**src/rtl/uart_mmio_pkg.sv**
```systemverilog
// Shared constants for the UART MMIO register bank.
// Register offsets, I/O region tag and error flag bit positions.
package uart_mmio_pkg;

  localparam logic [3:0] IO_REGION   = 4'b1000;

  localparam logic [7:0] OFF_TX_STAT = 8'h00;
  localparam logic [7:0] OFF_RX_STAT = 8'h04;
  localparam logic [7:0] OFF_TX_DATA = 8'h08;
  localparam logic [7:0] OFF_RX_DATA = 8'h0C;
  localparam logic [7:0] OFF_CYCLE   = 8'h10;
  localparam logic [7:0] OFF_ERR     = 8'h14;

  localparam int ERR_TX_DROP = 0;
  localparam int ERR_RX_OVR  = 1;

endpackage

```
**src/rtl/uart_rx_fifo.sv**
```systemverilog
// Byte FIFO buffering received UART data until software pops it.
// Occupancy count carries one extra bit so full and empty are distinct.
module uart_rx_fifo #(
  parameter int DEPTH = 8
) (
  input  logic       clk,
  input  logic       rst_n,
  input  logic       push,
  input  logic [7:0] wdata,
  input  logic       pop,
  output logic [7:0] rdata,
  output logic       full,
  output logic       empty
);

  localparam int AW = $clog2(DEPTH);
  localparam logic [AW:0] CNT_FULL = (AW+1)'(DEPTH);

  logic [7:0]  mem_q [DEPTH];
  logic [AW-1:0] wr_ptr_q, wr_ptr_d;
  logic [AW-1:0] rd_ptr_q, rd_ptr_d;
  logic [AW:0]   cnt_q, cnt_d;
  logic          do_push, do_pop;

  assign full    = cnt_q == CNT_FULL;
  assign empty   = cnt_q == '0;
  assign do_push = push & ~full;
  assign do_pop  = pop & ~empty;
  assign rdata   = mem_q[rd_ptr_q];

  always_comb begin
    wr_ptr_d = wr_ptr_q;
    rd_ptr_d = rd_ptr_q;
    cnt_d    = cnt_q;
    if (do_push) wr_ptr_d = wr_ptr_q + AW'(1);
    if (do_pop)  rd_ptr_d = rd_ptr_q + AW'(1);
    unique case ({do_push, do_pop})
      2'b10:   cnt_d = cnt_q + (AW+1)'(1);
      2'b01:   cnt_d = cnt_q - (AW+1)'(1);
      default: cnt_d = cnt_q;
    endcase
  end

  always_ff @(posedge clk or negedge rst_n) begin
    if (!rst_n) begin
      wr_ptr_q <= '0;
      rd_ptr_q <= '0;
      cnt_q    <= '0;
    end else begin
      wr_ptr_q <= wr_ptr_d;
      rd_ptr_q <= rd_ptr_d;
      cnt_q    <= cnt_d;
    end
  end

  // Storage needs no reset: only slots behind the count are ever read.
  always_ff @(posedge clk) begin
    if (do_push) mem_q[wr_ptr_q] <= wdata;
  end

endmodule

```
**src/rtl/uart_mmio.sv**
```systemverilog
// UART memory-mapped register bank: TX holding register, RX FIFO,
// sticky error flags and a software-readable cycle counter.
module uart_mmio
  import uart_mmio_pkg::*;
#(
  parameter int RX_DEPTH = 8,
  parameter int CNT_W    = 32
) (
  input  logic        clk,
  input  logic        rst_n,
  input  logic        is_uart,
  input  logic [31:0] mem_addr,
  input  logic [1:0]  byte_offset,
  input  logic        rd_en,
  input  logic        wr_en,
  input  logic [31:0] wdata,
  output logic [31:0] rdata,
  output logic [7:0]  tx_data,
  output logic        tx_valid,
  input  logic        tx_ready,
  input  logic [7:0]  rx_data,
  input  logic        rx_valid,
  output logic        rx_ready
);

  logic [31:0]      rdata_q, rdata_d;
  logic             tx_valid_q, tx_valid_d;
  logic [7:0]       tx_data_q, tx_data_d;
  logic [CNT_W-1:0] cnt_q, cnt_d;
  logic             drop_q, drop_d;
  logic             ovr_q, ovr_d;

  logic       acc, wr, rd;
  logic [7:0] off;
  logic       tx_hs, tx_wr, tx_acc;
  logic       rx_push, rx_pop, rx_full, rx_empty;
  logic [7:0] rx_head;
  logic       err_clr;
  logic [31:0] rd_val;
  logic       unused_bits;

  assign unused_bits = ^{mem_addr[31:8], mem_addr[1:0], wdata[31:8]};

  assign off = {mem_addr[7:2], 2'b00};
  assign acc = is_uart & (byte_offset == 2'b00);
  assign wr  = acc & wr_en;
  assign rd  = acc & rd_en & ~wr_en;

  assign tx_hs   = tx_valid_q & tx_ready;
  assign tx_wr   = wr & (off == OFF_TX_DATA);
  assign tx_acc  = tx_wr & (~tx_valid_q | tx_hs);
  assign rx_push = rx_valid & rx_ready;
  assign rx_pop  = rd & (off == OFF_RX_DATA) & ~rx_empty;
  assign err_clr = wr & (off == OFF_ERR);

  uart_rx_fifo #(.DEPTH(RX_DEPTH)) u_rx_fifo (
    .clk   (clk),
    .rst_n (rst_n),
    .push  (rx_push),
    .wdata (rx_data),
    .pop   (rx_pop),
    .rdata (rx_head),
    .full  (rx_full),
    .empty (rx_empty)
  );

  always_comb begin
    rd_val = '0;
    unique case (1'b1)
      off == OFF_TX_STAT: rd_val = {31'b0, ~tx_valid_q};
      off == OFF_RX_STAT: rd_val = {31'b0, ~rx_empty};
      off == OFF_RX_DATA: rd_val = rx_empty ? '0 : {24'b0, rx_head};
      off == OFF_CYCLE:   rd_val = 32'(cnt_q);
      off == OFF_ERR:     rd_val = {30'b0, ovr_q, drop_q};
      default:            rd_val = '0;
    endcase
  end

  // Sets win over write-1-clears landing in the same cycle.
  always_comb begin
    rdata_d    = rd ? rd_val : rdata_q;
    tx_valid_d = tx_acc | (tx_valid_q & ~tx_hs);
    tx_data_d  = tx_acc ? wdata[7:0] : tx_data_q;
    cnt_d      = (wr & (off == OFF_CYCLE)) ? '0 : cnt_q + CNT_W'(1);
    drop_d     = (drop_q & ~(err_clr & wdata[ERR_TX_DROP]))
               | (tx_wr & ~tx_acc);
    ovr_d      = (ovr_q & ~(err_clr & wdata[ERR_RX_OVR]))
               | (rx_valid & rx_full);
  end

  always_ff @(posedge clk or negedge rst_n) begin
    if (!rst_n) begin
      rdata_q    <= '0;
      tx_valid_q <= 1'b0;
      tx_data_q  <= '0;
      cnt_q      <= '0;
      drop_q     <= 1'b0;
      ovr_q      <= 1'b0;
    end else begin
      rdata_q    <= rdata_d;
      tx_valid_q <= tx_valid_d;
      tx_data_q  <= tx_data_d;
      cnt_q      <= cnt_d;
      drop_q     <= drop_d;
      ovr_q      <= ovr_d;
    end
  end

  assign rdata    = rdata_q;
  assign tx_data  = tx_data_q;
  assign tx_valid = tx_valid_q;
  assign rx_ready = ~rx_full;

endmodule

```
**config.mk**
```make
export PLATFORM = asap7
export DESIGN_NAME = uart_mmio
export DESIGN_NICKNAME = d
export VERILOG_FILES = /design/src/rtl/uart_mmio_pkg.sv /design/src/rtl/uart_rx_fifo.sv /design/src/rtl/uart_mmio.sv
export SDC_FILE = /design/constraint.sdc
export NUM_CORES = 1
export LEC_CHECK = 0
export BUFFER_PORTS_ARGS = -buffer_cell BUFx2_ASAP7_75t_R
export CAP_MARGIN = 40
export CORE_ASPECT_RATIO = 1.4
export CORE_MARGIN = 2
export CORE_UTILIZATION = 55
export CORNER = BC
export CTS_CLUSTER_SIZE = 40
export DETAILED_ROUTE_END_ITERATION = 12
export PLACE_DENSITY = 0.79
export SLEW_MARGIN = 20
export SYNTH_ARGS = -nofsm -noshare
export SYNTH_HDL_FRONTEND = slang
export SYNTH_SLANG_ARGS = --single-unit
```
**constraint.sdc**
```tcl
# times in ps, capacitances in fF
create_clock -name clk -period 335 [get_ports clk]
set_input_delay 50.25 -clock clk [delete_from_list [all_inputs] [get_ports clk]]
set_output_delay 50.25 -clock clk [all_outputs]
set_load 3 [all_outputs]
```
==> results of run 1 <==
==> critical path: stages (launching register included) <==
cell         delay [ps]
DFFASRHQNx1          55
OR5x2                52
OR4x1                46
OR3x1                64
XOR2x2               40
AND2x2               14
==> synthesized netlist by cell type (all sizes together) <==
library cell	n
NOR2	53
OR4	16
NOR3	1
NAND3	2
DFFHQN	64
DFFASRHQN	85
AOI21	3
OR2	18
OAI22	30
XOR2	7
OR5	4
BUF	51
OA21	28
AND3	28
NAND2	57
OR3	25
FA	1
AND2	14
OA211	32
OAI21	25
TIEHI	1
XNOR2	6
AND4	5
AO21	85
INV	85
AOI22	2
==> cells by family after synthesis <==
kind of cell             count (synthesis)  share of synthesized area, %
AND/OR/NAND/NOR                        223                          19.7
AO/OA/AOI/OAI                          205                          21.3
flip-flops                             149                          49.2
buffers and inverters                  136                          7.59
XOR/XNOR                                13                          2.02
adder cells (fa/ha/maj)                  1                         0.198
other                                    1                        0.0423
==> repair_timing <==
action                                 in CTS  in global routing
endpoints found under the hold margin      19                  6
resized for setup                           0                  0
hold buffers                                2                  6
==> registers in the layout (all words and copies together) (netlist names) <==
signal / count
u_rx_fifo.rd_ptr_q: 3
u_rx_fifo.mem_q: 64
cnt_q: 32
ovr_q: 1
rdata: 32
tx_valid: 1
u_rx_fifo.wr_ptr_q: 3
tx_data: 8
u_rx_fifo.cnt_q: 4
drop_q: 1
==> power groups by stage <==
stage / clock network, uW / registers [uW] / logic (uW)
global placement: 0 / 1140 / 744
detailed placement: 0 / 1150 / 755
global route: 825 / 1140 / 802
CTS: 804 / 1130 / 762
finish: 801 / 1130 / 761
floorplan: 0 / 1110 / 693
==> metal layers <==
layer  vias to the layer above  part of all wire [%]  global-route usage [%]
M5                           0                   2.9                    2.12
M4                          55                   7.0                    2.18
M7                           -                     0                       0
M6                           0                     0                       0
M2                        3788                    34                    14.9
M1                        2628                     -                       -
M3                         311                    56                    16.9
==> stage by stage <==
step           worst slack, ps  power, uW  hold slack (ps)  utilization (%)  cells
6_report                  45.0       2690             3.96             65.4    998
5_1_grt                   39.5       2770            0.675             65.4    998
4_1_cts                   46.1       2700            0.716             65.1    992
3_5_place_dp              48.2       1900             38.9             61.4    958
3_3_place_gp              50.4       1890             38.6             61.4    958
2_1_floorplan             55.8       1800             33.3                -    812
==> area by class of cell <==
class                   count  area share (%)
multi-input cells         442            37.2
inverters                  85            3.10
tie cells                  85            3.10
well taps                 118            2.87
repair buffers             87            5.58
flip-flops and latches    149            42.5
clock buffers              23            4.74
clock inverters             9           0.901
==> final timing paths <==
| check | from | end | slack (ps) | cells after the start |
|---|---|---|---|---|
| max | cnt_q[1] | cnt_q[23] | 45 | 5 |
| min | wdata[1] | tx_data[1] | 4 | 2 |
| max reg2reg | cnt_q[1] | cnt_q[23] | 45 | 5 |
| min reg2reg | rdata[23] | rdata[23] | 39 | 1 |
| max in group asynchronous | rst_n | u_rx_fifo.rd_ptr_q[0] | 243 | 3 |
| min in group asynchronous | rst_n | tx_data[2] | 7 | 2 |
==> results.ini, run 1 <==
[run]
max-cap-violations=0

[routing]
vias=6782
final_antenna_net_count=0
wl_m3_mm=1.06
m2_length_um=658
firstDrtPassIters=4
drc=0
vias_per_cell=6.80
post_drt_wl_per_cell_um=1.91
wl_mm=1.91
routed-wl-m4_um=134
drt_iter0_markers=127

[clock_network]
tritoncts=done
cts_setup_buffers=0
cts.sinks=149
htree_levels=4
clock_latency_ps=64
clk_path_buf_depth=2
cts_buffers=17
ctsRootBufferMaster=BUFx4
clkTransAtPathRegs_ps=12

[cells_and_area]
final_cell_mix=INVx1, AO21x1, DFFASRHQNx1, TIEHIx1, BUFx2
drive_gt1_share_pct=26.3
n_antenna_cell=0
regArea_um2=50.9
fin_nets=949
fillers=874
multiInputGateArea_um2=44.6
syn2layout_area_growth_pct=15.9
final_area_um2=120

[power_and_ir_drop]
switchingPower_uw=825
irDropWorstVdd_v=0.00641
p_comb_share_pct=28.3
p_sw_share_pct=30.6
power_density_nw_per_um2=22500
seq_power_share_pct=42.0
clkPwrFrac_pct=29.7
power.internal_uw=1870
power.leakage_uw=0.0626

[worst_setup_path]
cp.arrival_ps=337
end_kind=flop
worstSetupPathType=reg2reg
path_max_fanout=17
required_ps=382
startpoint_type=flop

[grt]
grt_pass1_wl_mm=3.12
overflow=0
first_global_vias=6385
track_usage_pct=7.46
grt_max_degree=68

[hold_path]
hold_class=in2reg

[floorplanning]
core_um2=183
ios=123
die_y_um=20.2
die-area_um2=315
die_w_um=15.6
num_rows=59
start_util_pct=56.4

[sta]
report.final.slew_viol_count=0
fin_setup_tns_ps=0
fmax_ghz=3.45
tightest_slew_ps=145
hold_viol_final=0
period_needed_ps=290
min_period_over_period_pct=86.6
slew_headroom_pct=54.8
setup_viol=0
skew_ps=5.97
rsz0062_at_grt=false

[synthesis]
syn_area_um2=103
ys_seq_area_share_pct=49.2
ys_seq_elements=149
synthDistinctLibCells=33
synth_top_area_share_pct=31.2
avgSynthCellArea_um2=0.142
synthCells=728
yosysTopAreaCell=DFFASRHQNx1
yosysWarnings=1
synth_area_leaders=DFFASRHQNx1, DFFHQNx1, AO21x1

[placed_design]
dpl_cell_area_um2=112
post-dp-hpwl_mm=1.39
numPortBuffers=72
gp_congestion=0.535

[run_status]
status=completed

No activity file was read; power rests on OpenSTA's default activity.
==> run 2, diff against run 1 <==
Settings changed: CAP_MARGIN 40 to 20, CORE_UTILIZATION 55 to 50, PLACE_DENSITY 0.79 to 0.73.
==> run 2 against run 1 <==
Cell area is essentially flat. Clock power shrank 8.2%. Critical endpoint unchanged. Wire length shrank 4.0%. Sequential power is essentially flat. Sequential share of layout area is essentially flat. Largest power group unchanged. Worst setup slack lost 1.8 ps. Clock skew shrank 0.96 ps. Utilization shrank 6.3 points. Critical path depth is the same. Hold slack lost 1.3 ps. Combinational power is essentially flat.
==> results.ini, run 2 (synthesized netlist as in run 1, its figures left out) <==
[routing]
vias=6650  ; -1.9%
vias_per_cell=6.60  ; -2.8%
drt_iter0_markers=160  ; +26%
wl_mm=1.83  ; -4.0%
firstDrtPassIters=4  ; unchanged
final_antenna_net_count=0  ; unchanged
post_drt_wl_per_cell_um=1.82  ; -4.9%
drc=0  ; unchanged

[run]
max-cap-violations=0  ; unchanged

[clock_network]
clkTransAtPathRegs_ps=13  ; about the same
ctsRootBufferMaster=BUFx4
clock_latency_ps=64  ; about the same
clk_path_buf_depth=2  ; unchanged
cts-resized-gates=0  ; unchanged
cts_setup_buffers=0  ; unchanged
cts_buffers=17  ; unchanged
htree_levels=4  ; unchanged
tritoncts=done
cts.sinks=149  ; unchanged

[worst_setup_path]
path_cells=OR5x2 > OR4x1 > OR3x1 > XOR2x2 > AND2x2
worstSetupPathType=reg2reg
regToRegSetupSlack_ps=43  ; -2 ps
ff2ff_path_depth=5  ; unchanged
end_kind=flop
required_ps=383  ; about the same
startpoint_type=flop
r2r_start=cnt_q[0]
critPathSlowestCell=OR3x1
critPathMaxStageDelay_ps=65  ; about the same
crit_path_start=cnt_q[0]
cp.arrival_ps=340  ; +3 ps
path_max_fanout=17  ; unchanged

[power_and_ir_drop]
power_density_nw_per_um2=21900  ; -2.6%
irDropWorstVdd_v=0.00633  ; -1.2%
p_total_uw=2620  ; -2.7%
power.leakage_uw=0.0620  ; -0.89%

[floorplanning]
ios=123  ; unchanged
num_rows=62  ; +5.1%
start_util_pct=51.0  ; -5.4 points
core_um2=202  ; +11%
die-area_um2=339  ; +7.7%
die_y_um=21.0  ; +3.9%
die_w_um=16.1  ; +3.6%

[sta]
fin_setup_tns_ps=0  ; unchanged
slew_headroom_pct=57.5  ; +2.7 points
rsz0062_at_grt=false
skew_ps=5.00  ; -0.965 ps
period_needed_ps=292  ; +1.81 ps
tightest_slew_ps=136  ; -8.48 ps
fmax_ghz=3.43  ; -0.62%
min_period_over_period_pct=87.1  ; +0.54 points
hold_viol_final=0  ; unchanged
report.final.slew_viol_count=0  ; unchanged
setup_viol=0  ; unchanged

[grt]
grt_pass1_wl_mm=3.01  ; -3.4%
first_global_vias=6217  ; -2.6%
track_usage_pct=6.71  ; -0.76 points
overflow=0  ; unchanged
grt_max_degree=47  ; -31%

[cells_and_area]
fin_nets=952  ; +0.32%
drive_gt1_share_pct=26.5  ; +0.25 points
final_cell_mix=INVx1, AO21x1, DFFASRHQNx1, TIEHIx1, BUFx2
largest_reg_flops=64  ; unchanged
multiInputGateArea_um2=44.6  ; unchanged
syn2layout_area_growth_pct=15.8  ; about the same
largest_register=u_rx_fifo.mem_q
final_area_um2=120  ; about the same
fillers=1088  ; +24%
n_antenna_cell=0  ; unchanged
regArea_um2=50.9  ; unchanged

[placed_design]
dpl_cell_area_um2=113  ; +0.31%
post-dp-hpwl_mm=1.32  ; -5.1%
gp_congestion=0.544  ; +1.7%
numPortBuffers=72  ; unchanged

[run_status]
status=completed

[hold_path]
hold_class=in2reg
min_from=wdata[1]
hold-path-cell-count=2  ; unchanged

run 2: path summary, 6_finish.rpt:
kind | end
min | tx_data[1]
max reg2reg | cnt_q[23]
max | cnt_q[23]
max in group asynchronous | cnt_q[25]
min reg2reg | rdata[19]
min in group asynchronous | rdata[25]
run 2: final cells by class:
cell class	count	area share (%)
clock buffer	23	4.17
timing repair buffer	90	5.67
tap	124	3.02
inverter	85	3.11
sequential	149	42.5
clock inverter	9	1.15
tie	85	3.11
multi-input combinational	442	37.2
run 2: critical path, delay by kind of cell (launching register included):
kind             cells  cell delay (ps)
XOR/XNOR             1               40
flip-flops           1               58
AND/OR/NAND/NOR      4              175
run 2: through the flow:
| step | setup WS (ps) | std cells | hold slack [ps] | utilization [%] |
|---|---|---|---|---|
| after floorplan | 55.8 | 812 | 33.3 | - |
| after global placement | 49.5 | 968 | 38.5 | 55.7 |
| after detailed placement | 48.6 | 968 | 38.7 | 55.7 |
| after CTS | 44.8 | 1001 | 0.0526 | 58.9 |
| after global routing | 36.1 | 1007 | 0.157 | 59.1 |
| final | 43.2 | 1007 | 2.70 | 59.1 |
run 2: layer usage:
metal	wire length (um)	track usage [%]	vias up
M1	-	-	2634
M2	671	13.9	3691
M3	975	14.5	274
M4	130	1.97	51
M5	56	2.15	0
M6	0	0	0
M7	0	0	-
run 2: where the power goes:
group	total (uW)	internal, uW	switching [uW]
clock network	735	442	293
registers	1130	942	185
logic	759	420	339
total	2620	1800	817
run 2: what timing repair did:
item | 4_1_cts | 5_1_grt
endpoints found under the hold margin | 1 | 6
endpoints found under the setup margin | 0 | 0
hold buffers | 1 | 6
==> run 3, diff against run 2 <==
Settings changed: CORE_UTILIZATION 50 to 30, CTS_CLUSTER_SIZE 40 to 24, PLACE_DENSITY 0.73 to 0.51.
Clock period 335 ps to 260 ps, I/O delays scaled along.
==> run 3 against run 2 <==
First-iteration DRC count fell by 18%. Non-clock buffer count is 26 higher. Via count rose by 0.84%. Critical path type unchanged. Worst setup slack worse by 24 ps. Clock power up 56%. Wire length increased by 14%. Sequential power rose by 27%. Die area grew 51%. Clock-buffer cell count is 1 lower. Critical endpoint unchanged. Hold slack improved by 0.12 ps. Sequential cell count is the same.
==> results.ini, run 3 (synthesized netlist as in run 1, its figures left out) <==
[floorplanning]
die_w_um=19.7  ; +22%
start_util_pct=30.7  ; -20 points
ios=123  ; unchanged
core_um2=337  ; +66%
num_rows=80  ; +29%
die_y_um=26.0  ; +24%
die-area_um2=511  ; +51%

[clock_network]
cts-resized-gates=0  ; unchanged
cts_setup_buffers=0  ; unchanged
tritoncts=done
cts_buffers=17  ; unchanged
htree_levels=4  ; unchanged
clk_path_buf_depth=2  ; unchanged
clock_latency_ps=61  ; -3 ps
clkTransAtPathRegs_ps=11  ; -2 ps
cts.sinks=149  ; unchanged
hold_buffers=12  ; +11
ctsRootBufferMaster=BUFx8

[cells_and_area]
layout_commonest_cell=BUFx2
final_cell_mix=BUFx2, AO21x1, DFFASRHQNx1, TIEHIx1, INVx1
largest_register=u_rx_fifo.mem_q
drive_gt1_share_pct=28.6  ; +2.1 points
largest_reg_flops=64  ; unchanged
fillers=1692  ; +56%
n_antenna_cell=0  ; unchanged
fin_nets=978  ; +2.7%
syn2layout_area_growth_pct=20.2

[sta]
min_period_over_period_pct=92.8  ; +5.7 points
setup_ws_ps=18.7  ; -24.5 ps
setup_viol=0  ; unchanged
skew_ps=6.17  ; +1.16 ps
tightest_slew_ps=119  ; -17.5 ps
hold_viol_final=0  ; unchanged
rsz0062_at_grt=false
fin_setup_tns_ps=0  ; unchanged
slew_headroom_pct=63.0  ; +5.5 points
period_needed_ps=241  ; -50.5 ps
report.final.slew_viol_count=0  ; unchanged
hold_slack_ps=2.83  ; +0.120 ps
fmax_ghz=4.14  ; +21%

[run]
max-cap-violations=0  ; unchanged

[power_and_ir_drop]
p_total_uw=3610  ; +38%
power_density_nw_per_um2=29100  ; +33%
irDropWorstVdd_v=0.00802  ; +27%
power.leakage_uw=0.0664  ; +7.0%

[worst_setup_path]
startpoint_type=flop
end_kind=flop
worstSetupPathType=reg2reg
required_ps=302  ; -81 ps
path_max_fanout=17  ; unchanged
critPathMaxStageDelay_ps=50  ; -15 ps
cp.arrival_ps=284  ; -56 ps
path_cells=OR5x2 > OR4x1 > OR3x1 > BUFx3 > XOR2x2 > AND2x2
critPathSlowestCell=DFFASRHQNx1

[grt]
track_usage_pct=5.03  ; -1.7 points
overflow=0  ; unchanged
first_global_vias=6249  ; +0.51%
grt_max_degree=47  ; unchanged
grt_pass1_wl_mm=3.31  ; +9.9%

[placed_design]
numPortBuffers=72  ; unchanged
post-dp-hpwl_mm=1.50  ; +14%
dp_slack_ps=20.8  ; -27.8 ps
gp_congestion=0.530  ; -2.7%

[run_status]
status=completed

[routing]
vias=6706  ; +0.84%
post_drt_wl_per_cell_um=1.96  ; +7.4%
drt_iter0_markers=131  ; -18%
firstDrtPassIters=4  ; unchanged
wl_mm=2.09  ; +14%
final_antenna_net_count=0  ; unchanged
drc=0  ; unchanged
vias_per_cell=6.28  ; -4.9%

[hold_path]
hold_class=in2reg

run 3: changes by cell type in the layout (fill, tap and decap cells not counted), sizes merged:
cell,change
BUF,+25
CKINVDC,-1
INV,+1
run 3: worst max-delay path: cells and delay by family, from the launching register on:
family	cells	cell delay, ps
xor+xnor	1	30
buf+inv	1	26
flops	1	50
simple gates	4	117
run 3: final timing paths:
kind | start | end | slack [ps] | cells after the start
worst max-delay path | cnt_q[4] | cnt_q[23] | 19 | 6
worst min-delay path | rx_data[4] | u_rx_fifo.mem_q[0][4] | 3 | 2
worst max register to register | cnt_q[4] | cnt_q[23] | 19 | 6
worst min register to register | rdata[18] | rdata[18] | 39 | 1
max in group asynchronous | rst_n | cnt_q[12] | 179 | 3
min in group asynchronous | rst_n | tx_data[2] | 10 | 2
run 3: layout make-up:
class	instances	area (um^2)	area share (%)
sequential	149	50.9	41.0
multi-input combinational	442	44.6	35.9
timing repair buffer	116	9.14	7.36
clock buffer	22	6.49	5.22
tap	160	4.67	3.76
inverter	85	3.73	3.01
tie	85	3.72	2.99
clock inverter	9	1.01	0.810
run 3: metrics by stage:
step | utilization, % | instance area, um^2 | std cells
floorplan | - | 107 | 812
global placement | 34.3 | 116 | 1024
detailed placement | 34.3 | 116 | 1024
CTS | 36.8 | 124 | 1067
global route | 36.8 | 124 | 1068
finish | 36.8 | 124 | 1068
run 3: report_power, final:
part	switching, uW	internal [uW]
registers	222	1220
logic	461	569
clock network	414	733
run 3: metal layers:
| layer | wire length [um] | vias to the layer above | track usage, % |
|---|---|---|---|
| M1 | - | 2685 | - |
| M2 | 884 | 3756 | 11.4 |
| M3 | 1030 | 221 | 10.1 |
| M4 | 123 | 44 | 1.51 |
| M5 | 51 | 0 | 1.59 |
| M6 | 0 | 0 | 0 |
| M7 | 0 | - | 0 |
